**config.mk**
```make
export PLATFORM = asap7
export DESIGN_NAME = hfilter_5tap
export DESIGN_NICKNAME = d
export VERILOG_FILES = /design/src/rtl/hfilter_5tap_pkg.sv /design/src/rtl/hfilter_5tap_round_clamp.sv /design/src/rtl/hfilter_5tap.sv
export SDC_FILE = /design/constraint.sdc
export NUM_CORES = 1
export LEC_CHECK = 0
export ABC_AREA = 1
export BUFFER_PORTS_ARGS = -buffer_cell BUFx2_ASAP7_75t_R
export CAP_MARGIN = 25
export CORE_ASPECT_RATIO = 2
export CORE_MARGIN = 1.5
export CORE_UTILIZATION = 26
export CORNER = WC
export DETAILED_ROUTE_END_ITERATION = 6
export SLEW_MARGIN = 10
export SYNTH_ARGS = -nofsm -noshare
export SYNTH_HDL_FRONTEND = slang
export SYNTH_SLANG_ARGS = --single-unit
```
**constraint.sdc**
```tcl
# times in ps, capacitances in fF
create_clock -name clk -period 820 [get_ports clk]
set_input_delay 82 -clock clk [delete_from_list [all_inputs] [get_ports clk]]
set_output_delay 82 -clock clk [all_outputs]
set_load 5 [all_outputs]
```
**src/rtl/hfilter_5tap_pkg.sv**
```systemverilog
`default_nettype none
// ============================================================================
// Module      : hfilter_5tap_pkg
// Description : Shared widths, fill limit, default 1-4-6-4-1 coefficient set
//               and the pipeline side-band tag for the horizontal 5-tap FIR.
// Revision    : 1.0 - initial release
// ============================================================================
package hfilter_5tap_pkg;

  localparam int WIN_W    = 40;  // five packed pixels
  localparam int PIX_W    = 8;
  localparam int TAPS     = 5;
  localparam int COEF_W   = 8;
  localparam int PROD_W   = 17;  // 9-bit zero-extended pixel x 8-bit weight
  localparam int SUM_W    = 20;  // five products plus growth headroom
  localparam int FILL_MAX = 5;   // windows needed before output is meaningful
  localparam int FCNT_W   = 3;

  // Default binomial smoothing kernel, sum 16, normalised by >> 4.
  localparam logic signed [COEF_W-1:0] C0_DEF = 8'sd1;
  localparam logic signed [COEF_W-1:0] C1_DEF = 8'sd4;
  localparam logic signed [COEF_W-1:0] C2_DEF = 8'sd6;
  localparam logic signed [COEF_W-1:0] C3_DEF = 8'sd4;
  localparam logic signed [COEF_W-1:0] C4_DEF = 8'sd1;
  localparam int                       SHIFT_DEF = 4;

  // Side-band bits that travel with each window through the pipeline.
  typedef struct packed {
    logic valid;
    logic sol;
    logic byp;
  } tag_t;

endpackage
`default_nettype wire

```
**src/rtl/hfilter_5tap_round_clamp.sv**
```systemverilog
`default_nettype none
// ============================================================================
// Module      : round_clamp_u8
// Description : Normalises a signed filter sum: round-half-up by adding
//               2^(SHIFT-1), arithmetic shift right by SHIFT, then saturate
//               to the unsigned 8-bit pixel range. Purely combinational.
// Ports       : sum_in  - signed SUM_W-bit filter sum
//               pix_out - unsigned 8-bit clamped pixel
// Revision    : 1.0 - initial release
// ============================================================================
module round_clamp_u8
  import hfilter_5tap_pkg::*;
#(
  parameter int SHIFT = SHIFT_DEF
) (
  input  logic signed [SUM_W-1:0] sum_in,
  output logic        [PIX_W-1:0] pix_out
);

  // One extra bit so the rounding offset can never wrap the sum.
  logic signed [SUM_W:0] widened;
  logic signed [SUM_W:0] rounded;
  logic signed [SUM_W:0] shifted;

  assign widened = (SUM_W+1)'(sum_in);

  if (SHIFT > 0) begin : g_round
    localparam logic signed [SUM_W:0] HALF = (SUM_W+1)'(1) << (SHIFT - 1);
    assign rounded = widened + HALF;
  end else begin : g_no_round
    assign rounded = widened;
  end

  assign shifted = rounded >>> SHIFT;

  always_comb begin
    pix_out = shifted[PIX_W-1:0];
    if (shifted[SUM_W]) begin
      pix_out = '0;
    end else if (|shifted[SUM_W-1:PIX_W]) begin
      pix_out = '1;
    end
  end

endmodule
`default_nettype wire

```
**src/rtl/hfilter_5tap.sv**
```systemverilog
`default_nettype none
// ============================================================================
// Module      : hfilter_5tap
// Description : Horizontal 5-tap FIR behind the pixel window shift register.
//               Three pipeline stages (multiply, sum, round/clamp); output is
//               suppressed until five pixels of the current line are in the
//               window. Fixed 3-clk latency, one pixel per clk, no stall.
// Ports       : clk, rst       - clock, synchronous active-high reset
//               win_in         - p0=[7:0] oldest .. p4=[39:32] newest
//               win_valid      - win_in holds a freshly shifted window
//               h_sync         - single-cycle line-start pulse
//               bypass         - pass centre pixel p2 instead of filtering
//               pix_out        - filtered pixel (held while pix_valid=0)
//               pix_valid      - pix_out valid this cycle
//               pix_sol        - first valid pixel of the line
// Revision    : 1.0 - initial release
// ============================================================================
module hfilter_5tap
  import hfilter_5tap_pkg::*;
#(
  parameter logic signed [COEF_W-1:0] C0    = C0_DEF,
  parameter logic signed [COEF_W-1:0] C1    = C1_DEF,
  parameter logic signed [COEF_W-1:0] C2    = C2_DEF,
  parameter logic signed [COEF_W-1:0] C3    = C3_DEF,
  parameter logic signed [COEF_W-1:0] C4    = C4_DEF,
  parameter int                       SHIFT = SHIFT_DEF
) (
  input  logic             clk,
  input  logic             rst,
  input  logic [WIN_W-1:0] win_in,
  input  logic             win_valid,
  input  logic             h_sync,
  input  logic             bypass,
  output logic [PIX_W-1:0] pix_out,
  output logic             pix_valid,
  output logic             pix_sol
);

  localparam logic signed [COEF_W-1:0] COEF [TAPS] = '{C0, C1, C2, C3, C4};

  // ---------------------------------------------------------------- fill
  logic [FCNT_W-1:0] fcnt_q, fcnt_d;
  logic              accept;
  logic              first_win;

  always_comb begin
    fcnt_d = fcnt_q;
    if (h_sync) begin
      // A window arriving with h_sync already belongs to the new line.
      fcnt_d = win_valid ? FCNT_W'(1) : '0;
    end else if (win_valid && (fcnt_q != FCNT_W'(FILL_MAX))) begin
      fcnt_d = fcnt_q + 1'b1;
    end
  end

  assign accept    = win_valid && (fcnt_d == FCNT_W'(FILL_MAX));
  // Only the 4->5 transition can be accepted while fcnt_q is below 5.
  assign first_win = accept && (fcnt_q != FCNT_W'(FILL_MAX));

  // ------------------------------------------------------ S1: multiply
  logic signed [PROD_W-1:0] prod_d [TAPS];
  logic signed [PROD_W-1:0] prod_q [TAPS];
  logic        [PIX_W-1:0]  s1_p2_q, s1_p2_d;
  tag_t                     s1_tag_q, s1_tag_d;

  for (genvar k = 0; k < TAPS; k++) begin : g_tap
    logic signed [PIX_W:0] px;
    assign px        = $signed({1'b0, win_in[k*PIX_W +: PIX_W]});
    assign prod_d[k] = PROD_W'(px) * PROD_W'(COEF[k]);
  end

  always_comb begin
    s1_p2_d  = win_in[2*PIX_W +: PIX_W];
    s1_tag_d = '{valid: accept, sol: first_win, byp: bypass};
  end

  // ----------------------------------------------------------- S2: sum
  logic signed [SUM_W-1:0] sum_q, sum_d;
  logic        [PIX_W-1:0] s2_p2_q, s2_p2_d;
  tag_t                    s2_tag_q, s2_tag_d;

  always_comb begin
    sum_d = '0;
    for (int k = 0; k < TAPS; k++) begin
      sum_d = sum_d + SUM_W'(prod_q[k]);
    end
    s2_p2_d  = s1_p2_q;
    s2_tag_d = s1_tag_q;
  end

  // -------------------------------------------------- S3: round/clamp
  logic [PIX_W-1:0] rc_pix;
  logic [PIX_W-1:0] pix_out_q, pix_out_d;
  logic             pix_valid_q, pix_valid_d;
  logic             pix_sol_q, pix_sol_d;

  round_clamp_u8 #(
    .SHIFT (SHIFT)
  ) u_round_clamp (
    .sum_in  (sum_q),
    .pix_out (rc_pix)
  );

  always_comb begin
    pix_out_d   = pix_out_q;
    pix_valid_d = s2_tag_q.valid;
    pix_sol_d   = s2_tag_q.valid && s2_tag_q.sol;
    if (s2_tag_q.valid) begin
      pix_out_d = s2_tag_q.byp ? s2_p2_q : rc_pix;
    end
  end

  // ----------------------------------------------------------- registers
  always_ff @(posedge clk) begin
    if (rst) begin
      fcnt_q      <= '0;
      s1_p2_q     <= '0;
      s1_tag_q    <= '0;
      sum_q       <= '0;
      s2_p2_q     <= '0;
      s2_tag_q    <= '0;
      pix_out_q   <= '0;
      pix_valid_q <= 1'b0;
      pix_sol_q   <= 1'b0;
      for (int k = 0; k < TAPS; k++) begin
        prod_q[k] <= '0;
      end
    end else begin
      fcnt_q      <= fcnt_d;
      s1_p2_q     <= s1_p2_d;
      s1_tag_q    <= s1_tag_d;
      sum_q       <= sum_d;
      s2_p2_q     <= s2_p2_d;
      s2_tag_q    <= s2_tag_d;
      pix_out_q   <= pix_out_d;
      pix_valid_q <= pix_valid_d;
      pix_sol_q   <= pix_sol_d;
      for (int k = 0; k < TAPS; k++) begin
        prod_q[k] <= prod_d[k];
      end
    end
  end

  assign pix_out   = pix_out_q;
  assign pix_valid = pix_valid_q;
  assign pix_sol   = pix_sol_q;

endmodule
`default_nettype wire

```
## After elaboration in Yosys (flattened, before gate mapping)

Memories as Yosys holds them, arrays and structs flattened.
Cells that the tools add are included.

- Reduce and logical (&&, ||, !) cells: 5
- Add/subtract/negate cells: 6
- $mul: 1
- Eq/ne operators: 2
- Bitwise operators: 5
- Mux-type cells: 14

Operator list:

| kind | count |
|---|---|
| 11-bit 2-to-1 mux | 5 |
| 8-bit 2-to-1 mux | 3 |
| 20-bit by 5-bit adder with 21-bit output (second input constant) | 1 |
| 19-bit by 17-bit adder with 20-bit output | 1 |
| 20-bit by 17-bit adder with 20-bit output | 1 |
| 18-bit by 17-bit adder with 19-bit output | 1 |
| 17-bit by 17-bit adder with 18-bit output | 1 |
| 8-bit by 2-bit multiplier with 10-bit output (second input constant) | 1 |
| 9-bit OR reduction | 1 |
| 3-bit 2-to-1 mux | 2 |
| 1-bit bitwise OR | 5 |
| 1-bit logical AND | 4 |
| 1-bit 2-to-1 mux | 4 |
| 3-bit by 1-bit adder with 3-bit output (second input constant) | 1 |
| 3-bit == test (second input constant) | 1 |
| 3-bit inequality test (second input constant) | 1 |

- Memories kept: 1
- Word-level logic and storage cells: 47
- Register bits: 55
- Output and inout bits: 10
- RAM bits: 55
- Input bits: 45

Memories:

| memory | depth | width | rd ports | clocked after Yosys merged registers in | wr ports | RTL line | text |
|---|---|---|---|---|---|---|---|
| prod_q | 5 | 11 | 5 | 0 | 5 | hfilter_5tap.sv:62 | `logic signed [PROD_W-1:0] prod_q [TAPS];` |

## Logic depth before layout (Yosys ltp)

Gate-level depths: netlist of the first run.

- Word-level depth: 7
- Mapped depth: 15

## By module

A second synthesis of the first run with hierarchy kept.

- Cell total of the unflattened synthesis: 527
- Area total of the unflattened synthesis: 67.753 µm²

By module, submodules not included:

| module | sequential area each (µm²) | instances | area each (µm²) | cells an instance |
|---|---|---|---|---|
| hfilter_5tap | 25.952 | 1 | 57.810 | 438 |
| round_clamp_u8 | 0.000 | 1 | 9.944 | 89 |

## Worst setup path after synthesis of the first run

Ideal clock, no wire load.

- Path type: reg2reg
- Start: memory prod_q[0][14] in the netlist's numbering
- End: register sum_q[11]
- Buffers on the path: 0
- Slack: 92.4 ps
- Data arrival time: 697.8 ps
- Stages on the path, launching flop included: 16
- Path through: DFFHQNx1 INVx1 FAx1 INVx1 FAx1 FAx1 INVx1 AOI21x1 FAx1 MAJx2 OAI21x1 NAND2x1 AOI21x1 AOI21x1 AND2x4 NOR2x2

RTL lines:

| element | RTL line | text |
|---|---|---|
| from (decl) | hfilter_5tap.sv:62 |  |
| to (signal assigned) | hfilter_5tap.sv:132 | `sum_q <= sum_d;` |
| to (decl) | hfilter_5tap.sv:78 | `logic signed [SUM_W-1:0] sum_q, sum_d;` |

==> results_dict.tcl, run 1 <==
set metrics [dict create \
    final_area_um2 70.2 \
    place.gp.congestion 0.548 \
    status "complete, no violations" \
    finClkSkew_ps 6.67 \
    io_buffer_count 54 \
    hold_path_class "in2reg" \
    m3_length_um 570 \
    drt-initial-drc-count 17 \
    worst_pin_slew_ps 248 \
    synth_cells 448 \
    initial_core_util_pct 26.5 \
    place_inst 650 \
    synth_seq_area_share_pct 42.0 \
    drt_pass1_iterations 3 \
    ys_warn_count 2 \
    die_h_um 24.4 \
    leakagePower_uw 0.738 \
    viasPerCell 4.96 \
    ir_worst_vdd_v 0.00146 \
    clock_latency_ps 97 \
    fmax_ghz 1.28 \
    synthToLayoutAreaGrowth_pct 17.6 \
    detail-route-antenna-nets 0 \
    stdcell_count 675 \
    setup_viol 0 \
    critPathBufInv 3 \
    placed_area_um2 67.6 \
    netlist_area_um2 59.7 \
    vias 3349 \
    finalPower_uw 268 \
    relSlewSlack_pct 22.5 \
    grt_pass1_wl_mm 1.64 \
    required_ps 896 \
    routedWlPerCell_um 1.49 \
    layout_commonest_cell "INVx1" \
    diodes 0 \
    min_period_over_period_pct 94.9 \
    layout_common_cells "INVx1, DFFHQNx1, BUFx2, AND2x2, NOR2x1" \
    multiInputGateArea_um2 29.8 \
    drc 0 \
    regArea_um2 25.1 \
    die_area_um2 335 \
    wl_m4_um 62 \
    numCtsBuffers 9 \
    root_buffer "BUFx4" \
    synth_cell_types 29 \
    final-hold-violation-count 0 \
    startpoint_type "register" \
    synth_seq_cells 86 \
    clk_path_buf_depth 2 \
    cp_max_fo 4 \
    synth_nets 515 \
    drive_gt1_share_pct 33.3 \
    grt_max_degree 43 \
    cts_tree "done" \
    track_usage_pct 3.94 \
    wl_m2_um 283 \
    nets 581 \
    hpwl_um 863 \
    rows 78 \
    crit_chain "INVx1, FAx1, INVx1, FAx1, FAx1, INVx1, AOI21x1, FAx1, MAJx2, OAI21x1, NAND2x1, AOI21x1, AOI21x1, OAI21x1, NOR2x2" \
    fillers 1061 \
    power.density_nw_per_um2 3820 \
    fin_tns_setup_ps 0 \
    cts.htree.levels 3 \
    grt_pass1_vias 3473 \
    end_kind "register" \
    min_period_ps 778 \
    crit_type "reg2reg" \
    cts_sinks 86 \
    worst_ep_arrival_time_ps 854 \
    slew_viol_final 0 \
    slowest_delay_ps 120 \
    clkTransAtPathRegs_ps 40 \
    crit_family "adder cells" \
    maxCapViolCount 0 \
    topRoutingLayerUsed "M5" \
    routed_wl_mm 1.00 \
    grt.overflow.total 0 \
    die_w_um 13.7 \
    avgSynthCellArea_um2 0.133 \
    crit_path_top_delay_cell "FAx1" \
    cpMostUsedCell "FAx1" \
    coreArea_um2 225 \
    boundaryPins 55 \
]
-- through the flow --
stage	hold slack [ps]	util (%)	setup WS [ps]
floorplan	71.7	-	92.4
global placement	72.1	30.0	65.3
detailed placement	72.1	30.0	29.1
CTS	4.77	30.9	27.0
global route	0.0304	31.2	-0.158
finish	10.9	31.2	41.7
-- sequential cells by signal, indices dropped and copies added, names as in the netlist, 2 cells and up --
name,cells
s1_tag_q,3
s1_p2_q,8
s2_tag_q,2
sum_q,10
s2_p2_q,8
fcnt_q,3
pix_out,8
prod_q,41
-- kinds of logic after synthesis --
kind of cell | after synthesis | share of synthesized area [%]
DFF | 86 | 42.0
AOI/OAI and AO/OA | 74 | 13.5
and+or+nand+nor | 140 | 22.9
xor gates and xnor gates | 19 | 5.16
adders and majority gates | 26 | 8.40
buffers and inverters | 103 | 8.09
-- worst reg2reg max path, stage by stage (launching register included) --
cell and delay [ps]:
DFFHQNx1 80, INVx1 27, FAx1 67, INVx1 28, FAx1 97, FAx1 120, INVx1 29, AOI21x1 34
FAx1 62, MAJx2 53, OAI21x1 19, NAND2x1 26, AOI21x1 30, AOI21x1 39, OAI21x1 30, NOR2x2 20
-- path summary, 6_finish.rpt --
kind / cells after the start / startpoint / to / slack [ps]
setup / recovery: 15 / prod_q[0][14] / sum_q[11] / 42
hold / removal: 2 / win_in[32] / prod_q[0][44] / 11
setup reg to reg: 15 / prod_q[0][14] / sum_q[11] / 42
hold reg to reg: 1 / s1_p2_q[7] / s2_p2_q[7] / 69
-- metal layers --
layer  track usage (%)  up-vias
M1                   -     1437
M2                5.92     1764
M3                8.91      101
M4                1.64       47
M5                2.72        0
M6                   0        0
M7                   0        -
-- layout make-up --
class	instances	area share, %
Multi-Input combinational cell	259	42.4
Sequential cell	86	35.7
Timing Repair Buffer	66	6.86
Inverter	92	5.75
Clock buffer	13	2.37
Clock inverter	3	0.395
Tap cell	156	6.48
-- cells in the mapped netlist --
cell type / count / area (µm²)
MAJx2: 4 / 0.525
NAND3x2: 1 / 0.292
OAI21x1: 19 / 2.22
AO31x2: 1 / 0.233
OA211x2: 3 / 0.350
OR2x2: 2 / 0.175
AO21x1: 21 / 1.84
BUFx2: 11 / 0.802
AND2x2: 45 / 3.94
NOR2x1: 44 / 3.85
DFFHQNx1: 86 / 25.1
NOR3x1: 2 / 0.321
XOR2x2: 12 / 1.92
NAND3x1: 6 / 0.962
NOR2x2: 2 / 0.292
FAx1: 22 / 4.49
OAI22x1: 1 / 0.146
INVx1: 92 / 4.02
AND2x4: 1 / 0.146
OA21x2: 11 / 1.12
OR3x1: 8 / 0.700
NAND2x1: 21 / 1.84
XNOR2x2: 5 / 0.802
AND3x4: 2 / 0.408
AND3x1: 5 / 0.437
AOI21x1: 17 / 1.98
NOR3x2: 1 / 0.292
AOI22x1: 1 / 0.146
XOR2x1: 2 / 0.350
-- power by group --
| part | total (µW) | internal (µW) | switching, µW |
|---|---|---|---|
| combinational | 91.9 | 42.2 | 49.3 |
| clock | 64.4 | 31.0 | 33.4 |
| sequential | 112 | 107 | 4.72 |
-- repair_timing --
item | CTS | global route
hold buffers | 0 | 8
setup buffers | 0 | 1
hold endpoints to repair | 0 | 8
setup endpoints to repair | 0 | 1
resized for setup | 0 | 0
Note: power is estimated with default switching activity, not from simulation.
==> inputs of run 2 (changes only) <==
Settings changed: CTS_BUF_LIST set to BUFx4_ASAP7_75t_R BUFx8_ASAP7_75t_R BUFx16f_ASAP7_75t_R, PLACE_DENSITY set to 0.42.
==> results_dict.tcl, run 2 (synthesized netlist as in run 1, its figures left out) <==
set metrics [dict create \
    routedWlPerCell_um 1.51 \
    regToRegStartpoint "prod_q[0][14]" \
    cp-startpoint "prod_q[0][14]" \
    slowest_delay_ps 126 \
    relSlewSlack_pct 26.3 \
    numCtsBuffers 9 \
    rows 78 \
    regMostFlops "prod_q" \
    boundaryPins 55 \
    path_depth 15 \
    hp-start "win_in[32]" \
    clk_path_buf_depth 2 \
    wl_m4_um 46 \
    root_buffer "BUFx4" \
    reg_top3 "prod_q: 41 flops, sum_q: 10 flops" \
    crit_chain "INVx1, FAx1, INVx1, FAx1, FAx1, INVx1, AOI21x1, FAx1, MAJx2, OAI21x1, NAND2x1, AOI21x1, AOI21x1, OAI21x1, NOR2x2" \
    cpMostUsedCell "FAx1" \
    power.density_nw_per_um2 3770 \
    clkTransAtPathRegs_ps 39 \
    fin_ws_ps 51.1 \
    maxCapViolCount 0 \
    required_ps 895 \
    end_kind "register" \
    layout_commonest_cell "INVx1" \
    final-hold-violation-count 0 \
    coreArea_um2 225 \
    startpoint_type "register" \
    drc 0 \
    worst_ep_arrival_time_ps 844 \
    worstSetupEndpoint "sum_q[11]" \
    min_period_ps 769 \
    track_usage_pct 4.07 \
    leakagePower_uw 0.735 \
    fillers 1055 \
    nets 582 \
    crit_path_top_delay_cell "FAx1" \
    largest_reg_flops 41 \
    die_w_um 13.7 \
    finClkSkew_ps 6.92 \
    viasPerCell 4.81 \
    grt.overflow.total 0 \
    drt-initial-drc-count 25 \
    r2r_slack_ps 51 \
    slew_viol_final 0 \
    m3_length_um 578 \
    routed_wl_mm 1.02 \
    vias 3253 \
    worst_pin_slew_ps 236 \
    die_area_um2 335 \
    ir_worst_vdd_v 0.00103 \
    wl_m2_um 328 \
    layout_common_cells "INVx1, DFFHQNx1, BUFx2, AND2x2, NOR2x1" \
    grt_pass1_wl_mm 1.67 \
    hpwl_um 875 \
    dp_slack_ps 37.7 \
    min_period_over_period_pct 93.8 \
    grt_pass1_vias 3443 \
    fmax_ghz 1.30 \
    cts_tree "done" \
    drive_gt1_share_pct 33.5 \
    synthToLayoutAreaGrowth_pct 17.5 \
    status "complete, no violations" \
    cts_resized 0 \
    initial_core_util_pct 26.5 \
    detail-route-antenna-nets 0 \
    cp_max_fo 4 \
    cts_sinks 86 \
    setup_viol 0 \
    io_buffer_count 54 \
    critPathBufInv 3 \
    topRoutingLayerUsed "M5" \
    drt_pass1_iterations 2 \
    r2r_cells 15 \
    place.gp.congestion 0.508 \
    clock_latency_ps 98 \
    reg2reg_to "sum_q[11]" \
    die_h_um 24.4 \
    final_util_pct 31.1 \
    crit_family "adder cells" \
    hold_path_class "in2reg" \
    cts.htree.levels 3 \
    grt_max_degree 36 \
    diodes 0 \
    crit_type "reg2reg" \
]
run 2: metrics by stage:
step | setup TNS [ps] | total power [µW] | std cells | area [µm²] | hold slack (ps)
2_1_floorplan | 0 | 196 | 448 | 59.7 | 71.7
3_3_place_gp | 0 | 208 | 650 | 67.6 | 71.8
3_5_place_dp | 0 | 208 | 650 | 67.6 | 72.0
4_1_cts | 0 | 266 | 666 | 69.4 | 1.93
5_1_grt | -0.395 | 276 | 676 | 70.1 | 0.0760
6_report | 0 | 264 | 676 | 70.1 | 11.3
run 2: routing by layer:
metal | global-route usage [%] | up-vias
M7 | 0 | -
M3 | 9.29 | 80
M1 | - | 1437
M6 | 0 | 0
M2 | 6.66 | 1702
M5 | 2.35 | 0
M4 | 1.43 | 34
run 2: cell type report:
class	count	area, µm²	share of cell area, %
Clock buffer	12	1.44	2.06
Timing Repair Buffer	67	4.88	6.97
Inverter	92	4.04	5.76
Tap cell	156	4.55	6.49
Sequential cell	86	25.1	35.8
Clock inverter	4	0.350	0.499
Multi-Input combinational cell	259	29.8	42.5
run 2: worst min-delay path by stage:
| stage | cells past startpoint | to |
|---|---|---|
| floorplan | 1 | pix_sol |
| global placement | 1 | s2_p2_q[7] |
| detailed placement | 1 | s2_p2_q[6] |
| CTS | 2 | s1_tag_q[0] |
| global route | 2 | prod_q[0][44] |
| finish | 2 | prod_q[0][44] |
run 2: report_power, final:
part	switching [µW]	leakage (µW)	internal, µW
combinational	49.0	0.465	42.3
sequential	4.53	0.239	107
clock	33.4	0.0304	27.1
total	87.0	0.735	177
run 2: what timing repair did:
action                                  4_1_cts  5_1_grt
hold endpoints to repair                      0        7
hold buffers                                  0        7
setup buffers                                 0        3
endpoints found under the setup margin        0        1
==> inputs of run 3 (changes only) <==
Settings changed: CORE_ASPECT_RATIO 2 to 1.25.
==> results_dict.tcl, run 3 (synthesized netlist as in run 1, its figures left out) <==
set metrics [dict create \
    drt-initial-drc-count 90 \
    routedWlPerCell_um 1.50 \
    reg_top3 "prod_q: 41 flops, sum_q: 10 flops" \
    track_usage_pct 3.79 \
    fin_tns_setup_ps 0 \
    clock_latency_ps 97 \
    stdcell_count 634 \
    crit_path_top_delay_cell "FAx1" \
    final_util_pct 30.5 \
    clk_path_buf_depth 2 \
    numCtsBuffers 9 \
    slowest_delay_ps 118 \
    crit_chain "INVx1, FAx1, INVx1, FAx1, FAx1, INVx1, AOI21x1, FAx1, MAJx2, OAI21x1, NAND2x1, AOI21x1, AOI21x1, OAI21x1, NOR2x2" \
    rows 62 \
    place.gp.congestion 0.514 \
    cts_tree "done" \
    drive_gt1_share_pct 32.2 \
    final_area_um2 69.0 \
    root_buffer "BUFx4" \
    ir_worst_vdd_v 0.00110 \
    power.density_nw_per_um2 3950 \
    cp_max_fo 4 \
    viasPerCell 5.11 \
    regMostFlops "prod_q" \
    maxCapViolCount 0 \
    initial_core_util_pct 26.4 \
    rsz0062_at_grt "false" \
    die_h_um 19.9 \
    drt_pass1_iterations 2 \
    setup_viol 0 \
    crit_family "adder cells" \
    layout_commonest_cell "INVx1" \
    end_kind "register" \
    status "complete, no violations" \
    worst_pin_slew_ps 247 \
    regArea_um2 25.1 \
    layout_common_cells "INVx1, DFFHQNx1, BUFx2, AND2x2, NOR2x1" \
    clkTransAtPathRegs_ps 43 \
    fmax_ghz 1.29 \
    worst_ep_arrival_time_ps 845 \
    hpwl_um 791 \
    grt.overflow.total 0 \
    boundaryPins 55 \
    routed_wl_um 951 \
    die_area_um2 330 \
    cts.htree.levels 3 \
    synthToLayoutAreaGrowth_pct 15.7 \
    critPathBufInv 3 \
    leakagePower_uw 0.735 \
    crit_type "reg2reg" \
    nets 572 \
    vias 3242 \
    min_period_over_period_pct 94.2 \
    placed_area_um2 66.6 \
    required_ps 893 \
    drc 0 \
    min_period_ps 773 \
    fillers 1073 \
    largest_reg_flops 41 \
    grt_pass1_vias 3419 \
    relSlewSlack_pct 22.8 \
    startpoint_type "register" \
    r2r_slack_ps 47 \
    slew_viol_final 0 \
    grt_pass1_wl_mm 1.58 \
    hold_path_class "in2reg" \
    die_w_um 16.6 \
    diodes 0 \
    final-hold-violation-count 0 \
    io_buffer_count 54 \
    multiInputGateArea_um2 29.8 \
    coreArea_um2 226 \
    grt_max_degree 43 \
    cts_sinks 86 \
    cpMostUsedCell "FAx1" \
    place_inst 617 \
    detail-route-antenna-nets 0 \
    finClkSkew_ps 7.44 \
]
[run 3: final timing paths]
path,startpoint,cells after the start,to
max,prod_q[0][14],15,sum_q[11]
max reg2reg,prod_q[0][14],15,sum_q[11]
min,win_in[12],2,prod_q[0][17]
min reg2reg,s1_p2_q[6],1,s2_p2_q[6]
[run 3: per-layer routing]
metal / up-vias / wire, µm / track usage, %
M6: 0 / 0 / 0
M1: 1419 / - / -
M4: 41 / 47 / 1.39
M7: - / 0 / 0
M3: 82 / 498 / 8.19
M2: 1700 / 349 / 7.02
M5: 0 / 55 / 1.86
[run 3: what timing repair did]
item	in CTS	in global routing
setup buffers	0	1
resized for setup	0	0
hold buffers	0	0
endpoints found under the setup margin	0	1
[run 3: metrics by stage]
stage	power [µW]	hold slack [ps]	worst slack [ps]
6_report	273	10.1	47.3
5_1_grt	284	0.592	6.46
4_1_cts	276	5.47	29.2
3_5_place_dp	207	72.4	37.0
3_3_place_gp	207	72.1	54.7
2_1_floorplan	196	71.7	92.4
[run 3: power by group]
group	switching [µW]	internal, µW	leakage (µW)	total, µW
clock	35.6	35.3	0.0397	70.9
combinational	48.2	41.4	0.456	90.0
sequential	4.58	107	0.239	112
[run 3: final cells by class]
class | instances | area share, %
sequential | 86 | 36.3
clock inverter | 3 | 0.781
multi-input combinational | 259 | 43.1
timing repair buffer | 57 | 6.02
tap | 124 | 5.24
inverter | 92 | 5.85
clock buffer | 13 | 2.66
